[src/rtl/verin_pwm_drive.sv]
// Tiller actuator PWM driver with direction dead-time and end-stop gating.
// Latency: pwm_o is registered one cycle after the period counter; end-stop flags one cycle after inputs.
// No backpressure: free-running drive, direction changes stall PWM for DEADTIME cycles.
module verin_pwm_drive #(
    parameter int DEADTIME = 1000  // must be >= 1
) (
    input  logic        clk_clk,
    input  logic        reset_reset_n,
    input  logic [15:0] freq,
    input  logic [15:0] duty,
    input  logic        sens,
    input  logic [11:0] angle_barre,
    input  logic [11:0] butee_g,
    input  logic [11:0] butee_d,
    output logic        pwm_o,
    output logic        sens_o,
    output logic        fin_course_g,
    output logic        fin_course_d,
    output logic        dead_o
);

    localparam int DW = (DEADTIME > 1) ? $clog2(DEADTIME) : 1;
    localparam logic [DW-1:0] DEAD_LOAD = DW'(DEADTIME - 1);

    typedef enum logic {
        RUN  = 1'b0,
        DEAD = 1'b1
    } state_t;

    state_t        state_q;
    logic [DW-1:0] dead_cnt_q;
    logic          sens_q;

    logic [15:0]   cnt_q, cnt_d;
    logic [15:0]   freq_l_q, freq_l_d;
    logic [15:0]   duty_l_q, duty_l_d;
    logic          pwm_q, pwm_d;
    logic          fin_g_q, fin_d_q;

    logic          freq_short;
    logic          wrap;
    logic          go_dead;
    logic          dead_exit;
    logic          reload;
    logic          raw_pwm;
    logic          blocked;

    // A period shorter than 2 cycles is treated as "PWM off" and keeps the shadows transparent.
    assign freq_short = (freq_l_q < 16'd2);
    assign wrap       = (cnt_q == (freq_l_q - 16'd1));
    assign go_dead    = (state_q == RUN) && (sens != sens_q);
    assign dead_exit  = (state_q == DEAD) && (dead_cnt_q == '0);
    assign reload     = freq_short || wrap || dead_exit;
    assign raw_pwm    = !freq_short && (cnt_q < duty_l_q);
    // Only the end-stop in the direction of travel blocks; the reverse way stays free.
    assign blocked    = sens_q ? fin_d_q : fin_g_q;

    // Period counter and shadow registers: settings only take effect on a period boundary.
    always_comb begin
        cnt_d    = cnt_q + 16'd1;
        freq_l_d = freq_l_q;
        duty_l_d = duty_l_q;
        if (reload) begin
            cnt_d    = '0;
            freq_l_d = freq;
            duty_l_d = duty;
        end
    end

    // PWM is suppressed while dead, on the cycle DEAD is entered, and on the exit cycle
    // (whose counter value belongs to the aborted period).
    always_comb begin
        pwm_d = raw_pwm && (state_q == RUN) && !go_dead && !blocked;
    end

    // Period counter, shadows and registered PWM output.
    always_ff @(posedge clk_clk or negedge reset_reset_n) begin
        if (!reset_reset_n) begin
            cnt_q    <= '0;
            freq_l_q <= '0;
            duty_l_q <= '0;
            pwm_q    <= 1'b0;
        end else begin
            cnt_q    <= cnt_d;
            freq_l_q <= freq_l_d;
            duty_l_q <= duty_l_d;
            pwm_q    <= pwm_d;
        end
    end

    // End-stop flags are tracked continuously, independent of direction.
    always_ff @(posedge clk_clk or negedge reset_reset_n) begin
        if (!reset_reset_n) begin
            fin_g_q <= 1'b0;
            fin_d_q <= 1'b0;
        end else begin
            fin_g_q <= (angle_barre <= butee_g);
            fin_d_q <= (angle_barre >= butee_d);
        end
    end

    // Direction FSM: any requested reversal runs the full dead time; the direction
    // applied at exit is whatever is requested then, so a bounce-back is harmless.
    always_ff @(posedge clk_clk or negedge reset_reset_n) begin
        if (!reset_reset_n) begin
            state_q    <= RUN;
            dead_cnt_q <= '0;
            sens_q     <= 1'b0;
        end else begin
            case (state_q)
                RUN: begin
                    if (sens != sens_q) begin
                        state_q    <= DEAD;
                        dead_cnt_q <= DEAD_LOAD;
                    end
                end
                DEAD: begin
                    if (dead_cnt_q == '0) begin
                        state_q <= RUN;
                        sens_q  <= sens;
                    end else begin
                        dead_cnt_q <= dead_cnt_q - 1'b1;
                    end
                end
                default: state_q <= RUN;
            endcase
        end
    end

    assign pwm_o        = pwm_q;
    assign sens_o       = sens_q;
    assign fin_course_g = fin_g_q;
    assign fin_course_d = fin_d_q;
    assign dead_o       = (state_q == DEAD);

endmodule

[config.mk]
export PLATFORM = asap7
export DESIGN_NAME = verin_pwm_drive
export DESIGN_NICKNAME = d
export VERILOG_FILES = /design/src/rtl/verin_pwm_drive.sv
export SDC_FILE = /design/constraint.sdc
export NUM_CORES = 1
export LEC_CHECK = 0
export BUFFER_PORTS_ARGS = -buffer_cell BUFx4_ASAP7_75t_R
export CORE_UTILIZATION = 30
export CORNER = TC
export CTS_CLUSTER_DIAMETER = 5
export DETAILED_ROUTE_END_ITERATION = 8
export PLACE_DENSITY_LB_ADDON = 0.05
export SYNTH_ARGS = -nofsm -noshare
export SYNTH_HDL_FRONTEND = slang
export SYNTH_SLANG_ARGS = --single-unit
export TNS_END_PERCENT = 20
[constraint.sdc]
# times in ps, capacitances in fF
create_clock -name clk_clk -period 410 [get_ports clk_clk]
set_clock_uncertainty 10 [all_clocks]
set_input_delay 82 -clock clk_clk [delete_from_list [all_inputs] [get_ports clk_clk]]
set_output_delay 82 -clock clk_clk [all_outputs]
set_load 10 [all_outputs]
==> run metrics, run 1 <==
status complete, no violations; routed len/inst 2.14 µm; Leak Pwr a little under 80 nW; period utilization between 90% and 100%; part of the Yosys area used for sequential elements 33.5%; Iter 0 DRT Violations 71; Antenna Diode Count 0; final design instance area without fill about 87 µm²; f_max roughly 2.6 GHz; placed wire-length estimate approximately 1.3 mm; average instance area after synthesis approximately 0.13 µm²; setup violation total in the final timing report 0; Fin. Hold Viols 0; Commonest cells post-synth 63 x DFFASRHQNx1_ASAP7_75t_R, 59 x INVx1_ASAP7_75t_R, 57 x AND2x2_ASAP7_75t_R, 57 x AND3x1_ASAP7_75t_R, 45 x OR3x1_ASAP7_75t_R; setup repair after global routing missed its margin false; PostCTS Resize Cnt 0; largest net degree at the start of global routing 64; number of primary I/O pins 76; top cell type by total area after synthesis DFFASRHQNx1_ASAP7_75t_R; total power 0.422 mW; wire length on M3 896 µm; R2R Path End duty_l_q[4]; number of global-route vias before repair between 5000 and 6000; CTS tree done; Placement Rows 56; Slew @ Worst Pin about 180 ps; port bufs 75; library cell with the highest instance count after synthesis DFFASRHQNx1_ASAP7_75t_R; share of post-route cells with drive strength above 1 37.8%; final core utilization between 30% and 40%; number of library cell types mapped by synthesis 40; final wirelength between 1.5 and 2 mm; Post-DP Area ~86 µm²; peak supply drop ~0.0017 V; setup TNS after final layout 0 ps; top cells by area in the synthesized netlist DFFASRHQNx1_ASAP7_75t_R 33%, XNOR2x2_ASAP7_75t_R 7.9%, AO22x1_ASAP7_75t_R 7.4%, AND2x2_ASAP7_75t_R 7.0%, AND3x1_ASAP7_75t_R 7.0%; share of the synthesized area in the top cell type between 30% and 40%; Routed M2 length roughly 700 µm; worst skew pair latency between 60 and 70 ps; total clock sinks 63; setup slack of the worst register-to-register path 19 ps; total CTS buffers 9; Syn-to-layout area delta 22.5%; post-layout minimum cycle time just under 400 ps; core region area ~230 µm²; Remaining DRCs 0; Die W between 15 and 20 µm; Min-Delay Path Class input port to asynchronous set/reset pin; power density over the cells 4830 mW/mm²; vias per cell between 6 and 7; cell area after synthesis around 71 µm²; die outline area ~300 µm²; fraction of registers with async set/reset 100%; clock-pin slew reported for the worst setup and hold paths after clock tree synthesis roughly 23 ps; count of pins over their slew limit 0; R2R cell count 8; first-pass GRT wire length 2.73 mm; buffer count from post-CTS setup fixing 0; worst relative slew slack 45.3%; total of flip-flops plus latches after synthesis 63; Vert. Die Dim about 17 µm; via count around 5400; worst slack, placed 25.1 ps; gate count of the mapped netlist about 550; overall global routing resource usage just over 7%; routed length on M4 between 80 and 90 µm; Final Net Count between 700 and 800; number of iterations in the first detailed-routing pass 4; antenna-violating nets left 0; highest routing layer actually used M5; GPL Wtd Cong approximately 0.52; master cell of the clock root buffer BUFx4_ASAP7_75t_R; H-tree levels 3; WP data required approximately 450 ps; Yosys warnings 1; clock tree buffer depth 2; Critical Path AT roughly 430 ps; category of the worst setup path launch point register; initial standard-cell utilization of the core 30.7%; remaining global-route overflow 0; element type at the critical path end register; number of maximum-capacitance constraint violations 0; worst setup path category register to register; Worst R2R Start freq_l_q[0]; Main synth FF type DFFASRHQNx1_ASAP7_75t_R; least setup slack across all paths after layout ~19 ps; hold buffers post-CTS 0; worst-path maximum fanout 21
[kinds of logic after synthesis]
kind of cell / synth area share (%)
flip-flops: 33.5
AO/OA/AOI/OAI: 18.1
buffers and inverters: 6.54
XOR/XNOR: 9.23
adder cells (fa/ha/maj): 1.84
AND/OR/NAND/NOR: 30.7
other: 0.0613
[flip-flops by register name, indices dropped and copies added, names as in the netlist]
name and count:
cnt_q 16, fin_course_d 1, sens_o 1, dead_cnt_q 10, fin_course_g 1, pwm_o 1
freq_l_q 16, dead_o 1, duty_l_q 16
[critical path, stage by stage, from the launching register on]
cell,delay (ps)
DFFASRHQNx1_ASAP7_75t_R,69
AND4x1_ASAP7_75t_R,53
AND4x1_ASAP7_75t_R,55
XNOR2x2_ASAP7_75t_R,33
AND3x1_ASAP7_75t_R,31
OA22x2_ASAP7_75t_R,27
BUFx3_ASAP7_75t_R,35
AND3x1_ASAP7_75t_R,34
OR3x1_ASAP7_75t_R,16
[metrics by stage]
step	std cells	hold WS, ps
6_report	813	34.6
5_1_grt	813	34.2
4_1_cts	813	35.8
3_5_place_dp	797	47.7
3_3_place_gp	797	47.4
2_1_floorplan	607	44.4
[cells in the final DEF, fill, tap and decap left out, types with 4 or more instances in the layout]
cell type	n
AO221x1_ASAP7_75t_R	5
TIEHIx1_ASAP7_75t_R	63
XOR2x2_ASAP7_75t_R	5
XNOR2x2_ASAP7_75t_R	35
BUFx3_ASAP7_75t_R	27
OA211x2_ASAP7_75t_R	8
BUFx4_ASAP7_75t_R	84
AND5x1_ASAP7_75t_R	4
AND2x2_ASAP7_75t_R	57
NAND2x1_ASAP7_75t_R	15
AO21x1_ASAP7_75t_R	8
NAND3x1_ASAP7_75t_R	4
AND3x1_ASAP7_75t_R	57
OA21x2_ASAP7_75t_R	13
MAJx2_ASAP7_75t_R	10
OAI21x1_ASAP7_75t_R	8
AND4x1_ASAP7_75t_R	7
DFFASRHQNx1_ASAP7_75t_R	63
NOR2x1_ASAP7_75t_R	36
OR4x1_ASAP7_75t_R	4
OR2x2_ASAP7_75t_R	6
OR3x1_ASAP7_75t_R	45
AOI21x1_ASAP7_75t_R	7
INVx1_ASAP7_75t_R	59
AO22x1_ASAP7_75t_R	40
[metal layers]
layer	GRT usage [%]	vias to the layer above
M1	-	2132
M3	15.2	202
M2	15.5	3055
M4	2.12	57
M7	0	-
M6	0	0
M5	2.09	0
[final cells by class]
class | instances | area, µm²
fillers | 1189 | 145
multi-input cells | 395 | 42.8
flip-flops and latches | 63 | 23.9
repair buffers | 104 | 10.3
well taps | 112 | 3.27
tie cells | 63 | 2.76
inverters | 60 | 2.64
clock buffers | 14 | 1.62
clock inverters | 2 | 0.146
[report_power, final]
group | switching (mW) | total (mW) | leakage, nW | internal (mW)
combinational | 0.0446 | 0.101 | 64.0 | 0.0559
clock | 0.0679 | 0.140 | 2.15 | 0.0723
sequential | 0.0144 | 0.181 | 11.7 | 0.167
[how the worst max path moves through the flow]
stage / start / to / slack [ps] / cells after the start
2_1_floorplan: freq_l_q[1] / cnt_q[8] / 13 / 9
3_3_place_gp: freq_l_q[0] / duty_l_q[3] / 29 / 8
3_5_place_dp: freq_l_q[0] / duty_l_q[4] / 25 / 8
4_1_cts: freq_l_q[0] / duty_l_q[4] / 20 / 8
5_1_grt: freq_l_q[0] / duty_l_q[4] / 7 / 8
6_report: freq_l_q[0] / duty_l_q[4] / 19 / 8
(Power assumes the default switching activity.)
==> run 2, diff against run 1 <==
CORE_ASPECT_RATIO = 1.75   (was not set)
RECOVER_POWER = 100   (was not set)
==> run 2 against run 1 <==
Net effect: clock-buffer cell count rose by 1; critical path depth rose by 1; via count fell by 1.1%; setup slack got worse by 5.2 ps; routed wire length fell by 0.11%; die area rose by 0.80%; sequential cell count did not move; power rose by 2.6%; global-route usage rose by 0.051 points; non-clock buffer count rose by 2; largest power group unchanged.
==> run metrics, run 2 (synthesized netlist as in run 1, its figures left out) <==
status complete, no violations; most frequent cell on the critical path OR3x1_ASAP7_75t_R; switching part of the total 29.3% (-0.77 points); CTS tree done; post-layout minimum cycle time 397 ps (+5.15 ps); setup repair after global routing missed its margin false; via count 5385 (-1.1%); R2R cell count 9 (+1); Critical Path AT 447 ps (+19 ps); Iter 0 DRT Violations 91 (+28%); largest net degree at the start of global routing 64 (unchanged); R2R Path End duty_l_q[2]; Worst R2R Start freq_l_q[1]; Power Internal 0.306 mW (+3.8%); antenna-violating nets left 0 (unchanged); power density over the cells 4870 mW/mm² (+0.95%); remaining global-route overflow 0 (unchanged); worst skew pair latency 65 ps (+2 ps); sw power 0.127 mW (about the same); setup slack of the worst register-to-register path 13 ps (-5 ps); placed wire-length estimate 1.37 mm (+4.1%); peak supply drop 0.00116 V (-30%); Fin. Hold Viols 0 (unchanged); Min-Delay Path Class input port to register; Vert. Die Dim 22.4 µm (+29%); Die W 13.7 µm (-22%); clock tree buffer depth 2 (unchanged); worst relative slew slack 8.22% (-37 points); f_max 2.52 GHz (-1.3%); hold buffers post-CTS 0 (unchanged); crit-path max cell delay 74 ps (+5 ps); buffer count from post-CTS setup fixing 0 (unchanged); port bufs 75 (unchanged); worst-path maximum fanout 22 (+4.8%); capturing instance or port of the critical path duty_l_q[2]; clock-pin slew reported for the worst setup and hold paths after clock tree synthesis 22 ps (-2 ps); H-tree levels 3 (unchanged); portion of total power attributed to the clock network 35.0% (+1.8 points); PostCTS Resize Cnt 0 (unchanged); ordered cell list for the critical path AND4x1, BUFx3, AOI21x1, AO221x1, OR4x1, OR3x1, BUFx6f, AND2x2, OR3x1; final core utilization 37.8% (+0.23 points); count of pins over their slew limit 0 (unchanged); biggest registers after layout cnt_q (16), duty_l_q (16), freq_l_q (16); WP data required 460 ps (+14 ps); GPL Wtd Cong 0.570 (+8.8%); final design instance area without fill 88.8 µm² (+1.7%); setup TNS after final layout 0 ps (unchanged); relative contribution of combinational cells to total power 23.1% (-0.7 points); most common library cell in the layout ignoring fill and taps BUFx4_ASAP7_75t_R; Placement Rows 75 (+34%); sequential cell fraction of total power 41.9% (-1.0 points); Layout Cells excl Fill 853 (+4.9%); die outline area 306 µm² (+0.80%); Final Net Count 769 (+0.26%); worst setup path category register to register; vias per cell 6.31 (-5.8%); critical path's slowest cell DFFASRHQNx1_ASAP7_75t_R; number of global-route vias before repair 5459 (+1.4%); Syn-to-layout area delta 24.5%; least setup slack across all paths after layout 13.5 ps (-5.15 ps); worst slack, placed 21.7 ps (-3.44 ps); Post-DP Area 87.1 µm² (+1.8%); final wirelength 1.74 mm (-0.11%); number of iterations in the first detailed-routing pass 3 (-1); launch point of the critical path freq_l_q[1]; commonest cells after routing, fill and taps aside 78 x BUFx4_ASAP7_75t_R, 63 x DFFASRHQNx1_ASAP7_75t_R, 63 x TIEHIx1_ASAP7_75t_R; master cell of the clock root buffer BUFx4_ASAP7_75t_R; element type at the critical path end register; Leak Pwr 78.7 nW (+1.1%); category of the worst setup path launch point register; total clock sinks 63 (unchanged); overall global routing resource usage 7.24% (+0.051 points); Slew @ Worst Pin 294 ps (+119 ps); core region area 235 µm² (+1.0%); first-pass GRT wire length 2.72 mm (about the same); number of maximum-capacitance constraint violations 0 (unchanged); total power 0.433 mW (+2.6%); Antenna Diode Count 0 (unchanged); routed len/inst 2.04 µm (-4.8%); initial standard-cell utilization of the core 30.4% (-0.31 points); period utilization 96.7% (+1.3 points); setup violation total in the final timing report 0 (unchanged); placed cells 837 (+5.0%); number of primary I/O pins 76 (unchanged); share of post-route cells with drive strength above 1 38.0% (+0.18 points); Remaining DRCs 0 (unchanged); Hold Slack 38.5 ps (+3.97 ps); total CTS buffers 9 (unchanged)
run 2: cell types whose count changed in the layout (fill, tap and decap cells not counted), moves of 2 or more:
cell | previous run | this run
BUFx10_ASAP7_75t_R | 1 | 3
BUFx2_ASAP7_75t_R | 2 | 8
BUFx3_ASAP7_75t_R | 27 | 25
BUFx4_ASAP7_75t_R | 84 | 78
BUFx6f_ASAP7_75t_R | 2 | 6
run 2: layout make-up:
| class | count | area, µm² |
|---|---|---|
| tie | 63 | 2.76 |
| clock buffer | 15 | 1.85 |
| timing repair buffer | 106 | 10.5 |
| tap | 150 | 4.37 |
| fill | 1250 | 146 |
| clock inverter | 1 | 0.0729 |
| inverter | 60 | 2.64 |
| sequential | 63 | 23.9 |
| multi-input combinational | 395 | 42.7 |
run 2: how the worst min path moves through the flow:
stage	startpoint	endpoint	slack [ps]	depth (start not counted)
6_report	sens	sens_o	39	2
3_5_place_dp	dead_cnt_q[8]	dead_cnt_q[8]	47	1
2_1_floorplan	dead_cnt_q[8]	dead_cnt_q[8]	44	1
5_1_grt	sens	sens_o	33	2
3_3_place_gp	dead_cnt_q[8]	dead_cnt_q[8]	47	1
4_1_cts	reset_reset_n	duty_l_q[14]	32	1
run 2: per-layer routing:
metal  vias up  global-route usage [%]  wire length (µm)
M1        2135                       -                 -
M2        2999                    13.2               585
M3         201                    16.7               979
M4          50                    2.10                92
M5           0                    2.98                82
M6           0                       0                 0
M7           -                       0                 0
run 2: power by group through the flow:
stage	sequential [mW]	combinational [mW]	clock, mW
final	0.181	0.100	0.151
after global routing	0.183	0.106	0.160
after CTS	0.182	0.101	0.155
after detailed placement	0.186	0.101	0
after global placement	0.186	0.100	0
after floorplan	0.183	0.0697	0
run 2: critical path, delay by kind of cell, from the launching register on:
family                 cells  cell delay, ps
flip-flops                 1              74
AO/OA/AOI/OAI              2              44
AND/OR/NAND/NOR            5             197
buffers and inverters      2              59
==> run 3, diff against run 2 <==
ABC_AREA = 1   (was not set)
HOLD_SLACK_MARGIN = 10.0   (was not set)
==> run 3 against run 2 <==
Net effect: register-to-register slack improved by 7 ps; worst hold slack got worse by 9.9 ps; global-route usage fell by 0.64 points; critical endpoint is now freq_l_q[5].
==> run metrics, run 3 <==
status complete, no violations; sequential cell fraction of total power 35.0% (-6.9 points); crit-path max cell delay 81 ps (+7 ps); setup violation total in the final timing report 0 (unchanged); CTS tree done; share of the synthesized area in the top cell type 31.7% (-1.8 points); cell area after synthesis 75.4 µm² (+5.6%); Iter 0 DRT Violations 49 (-46%); ordered cell list for the critical path NAND2x1, NOR2x1, NAND2x1, XNOR2x2, INVx1, NOR2x1, NAND2x1, NOR2x1, NAND2x1, BUFx6f, AOI21x1, NOR2x1; biggest registers after layout cnt_q (16), duty_l_q (16), freq_l_q (16); adder and majority cell fraction of the synthesized area 0.871% (-0.97 points); count of pins over their slew limit 0 (unchanged); average instance area after synthesis 0.128 µm² (-2.5%); post-synthesis simple-gate area fraction 34.5% (+3.8 points); H-tree levels 3 (unchanged); post-layout minimum cycle time 390 ps (-6.87 ps); portion of total power attributed to the clock network 26.9% (-8.1 points); Power Internal 0.378 mW (+23%); top cells by area in the synthesized netlist DFFASRHQNx1_ASAP7_75t_R 32%, NOR2x1_ASAP7_75t_R 14%, AOI21x1_ASAP7_75t_R 7.0%, NAND2x1_ASAP7_75t_R 6.3%, XNOR2x2_ASAP7_75t_R 6.0%; power density over the cells 6330 mW/mm² (+30%); Yosys warnings 1 (unchanged); port bufs 75 (unchanged); initial standard-cell utilization of the core 30.4% (about the same); R2R cell count 12 (+3); main combinational cell family by area after synthesis simple AND/OR/NAND/NOR gates; part of the Yosys area used for sequential elements 31.7% (-1.8 points); element type at the critical path end register; fraction of registers with async set/reset 100% (unchanged); FF/Latch Area 23.9 µm² (unchanged); Antenna Diode Count 0 (unchanged); Fin. Hold Viols 0 (unchanged); Syn-to-layout area delta 21.9%; Final Net Count 809 (+5.2%); Placement Rows 77 (+2.7%); routed length on M4 85 µm (-7.6%); clock-pin slew reported for the worst setup and hold paths after clock tree synthesis 22 ps (about the same); setup repair after global routing missed its margin false; capturing instance or port of the critical path freq_l_q[5]; Critical Path AT 427 ps (-20 ps); Hold Slack 28.6 ps (-9.94 ps); share of post-route cells with drive strength above 1 26.9% (-11 points); Main synth FF type DFFASRHQNx1_ASAP7_75t_R; peak supply drop 0.00128 V (+10%); wire length on M3 935 µm (-4.5%); core region area 248 µm² (+5.5%); most common library cell in the layout ignoring fill and taps NOR2x1_ASAP7_75t_R; number of primary I/O pins 76 (unchanged); R2R Path End freq_l_q[5]; placed wire-length estimate 1.32 mm (-3.9%); die outline area 321 µm² (+4.9%); period utilization 95.0% (-1.7 points); final wirelength 1.63 mm (-6.3%); total of flip-flops plus latches after synthesis 63 (unchanged); Worst R2R Start freq_l_q[3]; Multi-input gate area 45.7 µm² (+7.0%); setup slack of the worst register-to-register path 20 ps (+7 ps); Slew @ Worst Pin 302 ps (+8.71 ps); worst relative slew slack 5.50% (-2.7 points); WP data required 447 ps (-13 ps); library cell with the highest instance count after synthesis NOR2x1_ASAP7_75t_R; area share of xor/xnor cells in the synthesized design 9.36% (+0.13 points); overall global routing resource usage 6.60% (-0.64 points); first-pass GRT wire length 2.61 mm (-4.3%); Filler Cell Count 1300 (+4.0%); Die W 14.0 µm (+2.4%); Routed M2 length 558 µm (-4.6%); total CTS buffers 9 (unchanged); Remaining DRCs 0 (unchanged); critical path's slowest cell DFFASRHQNx1_ASAP7_75t_R; remaining global-route overflow 0 (unchanged); launch point of the critical path freq_l_q[3]; total clock sinks 63 (unchanged); number of iterations in the first detailed-routing pass 4 (+1); hold buffers post-CTS 0 (unchanged); number of global-route vias before repair 5161 (-5.5%); routed len/inst 1.82 µm (-11%); top cell type by total area after synthesis DFFASRHQNx1_ASAP7_75t_R; setup TNS after final layout 0 ps (unchanged); clock tree buffer depth 2 (unchanged); Commonest cells post-synth 118 x NOR2x1_ASAP7_75t_R, 91 x INVx1_ASAP7_75t_R, 63 x DFFASRHQNx1_ASAP7_75t_R; number of library cell types mapped by synthesis 36 (-10%); relative contribution of combinational cells to total power 38.2% (+15 points); antenna-violating nets left 0 (unchanged); switching part of the total 35.0% (+5.7 points); gate count of the mapped netlist 590 (+8.3%); master cell of the clock root buffer BUFx4_ASAP7_75t_R; largest net degree at the start of global routing 64 (unchanged); worst setup path category register to register; Leak Pwr 63.9 nW (-19%); via count 5030 (-6.6%); Vert. Die Dim 23.0 µm (+2.5%); vias per cell 5.61 (-11%); worst-path maximum fanout 25 (+14%); number of maximum-capacitance constraint violations 0 (unchanged); share of the synthesized area in compound gates (AO/OA/AOI/OAI) 16.1% (-2.0 points); sw power 0.204 mW (+60%); Min-Delay Path Class input port to register; GPL Wtd Cong 0.544 (-4.6%); commonest cells after routing, fill and taps aside 120 x NOR2x1_ASAP7_75t_R, 92 x INVx1_ASAP7_75t_R, 78 x BUFx4_ASAP7_75t_R; f_max 2.57 GHz (+1.8%); worst skew pair latency 66 ps (about the same); category of the worst setup path launch point register
## run 3: what timing repair did
item / in CTS / in global routing
resized for setup: 0 / 0
setup endpoints to repair: 0 / 1
setup buffers: 0 / 1
endpoints found under the hold margin: 0 / 0
## run 3: how the worst min path moves through the flow
stage                   from             to  slack (ps)  cells past startpoint
2_1_floorplan  dead_cnt_q[4]  dead_cnt_q[4]          44                      1
3_3_place_gp   dead_cnt_q[6]  dead_cnt_q[6]          48                      1
3_5_place_dp   dead_cnt_q[6]  dead_cnt_q[6]          48                      1
4_1_cts              duty[9]    duty_l_q[9]          25                      3
5_1_grt              duty[8]    duty_l_q[8]          21                      3
6_report             duty[8]    duty_l_q[8]          29                      3
## run 3: metrics by stage
stage	util, %	power (mW)	area [µm²]	worst slack [ps]	cells
after floorplan	-	0.385	78.1	39.0	652
after global placement	36.3	0.432	90.2	22.3	880
after detailed placement	36.3	0.433	90.2	18.5	880
after CTS	37.1	0.590	92.2	17.4	896
after global routing	37.0	0.609	91.9	0.838	897
final	37.0	0.582	91.9	20.4	897
## run 3: critical path, delay by kind of cell, from the launching register on
family | cells | cell delay (ps)
flops | 1 | 81
compound gates | 1 | 23
xor+xnor | 1 | 42
buf+inv | 2 | 46
simple gates | 8 | 157
## run 3: area by class of cell
cell class                      instances  share of cell area, %
Tap cell                              154                   4.89
Inverter                               92                   4.38
Timing Repair Buffer                   90                   9.82
Clock buffer                           15                   2.09
Multi-Input combinational cell        419                   49.7
Clock inverter                          1                 0.0793
Sequential cell                        63                   26.0
Tie cell                               63                   3.00
## run 3: kinds of logic (layout without fill, tap and decap cells)
family | after synthesis | in the layout
DFF | 63 | 63
buffers and inverters | 107 | 198
xor gates and xnor gates | 44 | 44
other | 1 | 63
and+or+nand+nor | 262 | 262
AOI/OAI and AO/OA | 108 | 108
adders and majority gates | 5 | 5
## run 3: layer usage
layer,share of wire (%),vias up,global-route usage (%)
M1,-,2085,-
M2,34,2768,12.2
M3,57,134,15.2
M4,5.2,43,2.22
M5,3.2,0,2.19
M6,0,0,0
M7,0,-,0
## run 3: power by group through the flow
| stage | clock, mW | combinational, mW | sequential [mW] |
|---|---|---|---|
| detailed placement | 0 | 0.224 | 0.209 |
| floorplan | 0 | 0.181 | 0.204 |
| CTS | 0.160 | 0.225 | 0.205 |
| global placement | 0 | 0.223 | 0.209 |
| global route | 0.167 | 0.235 | 0.206 |
| finish | 0.156 | 0.222 | 0.203 |
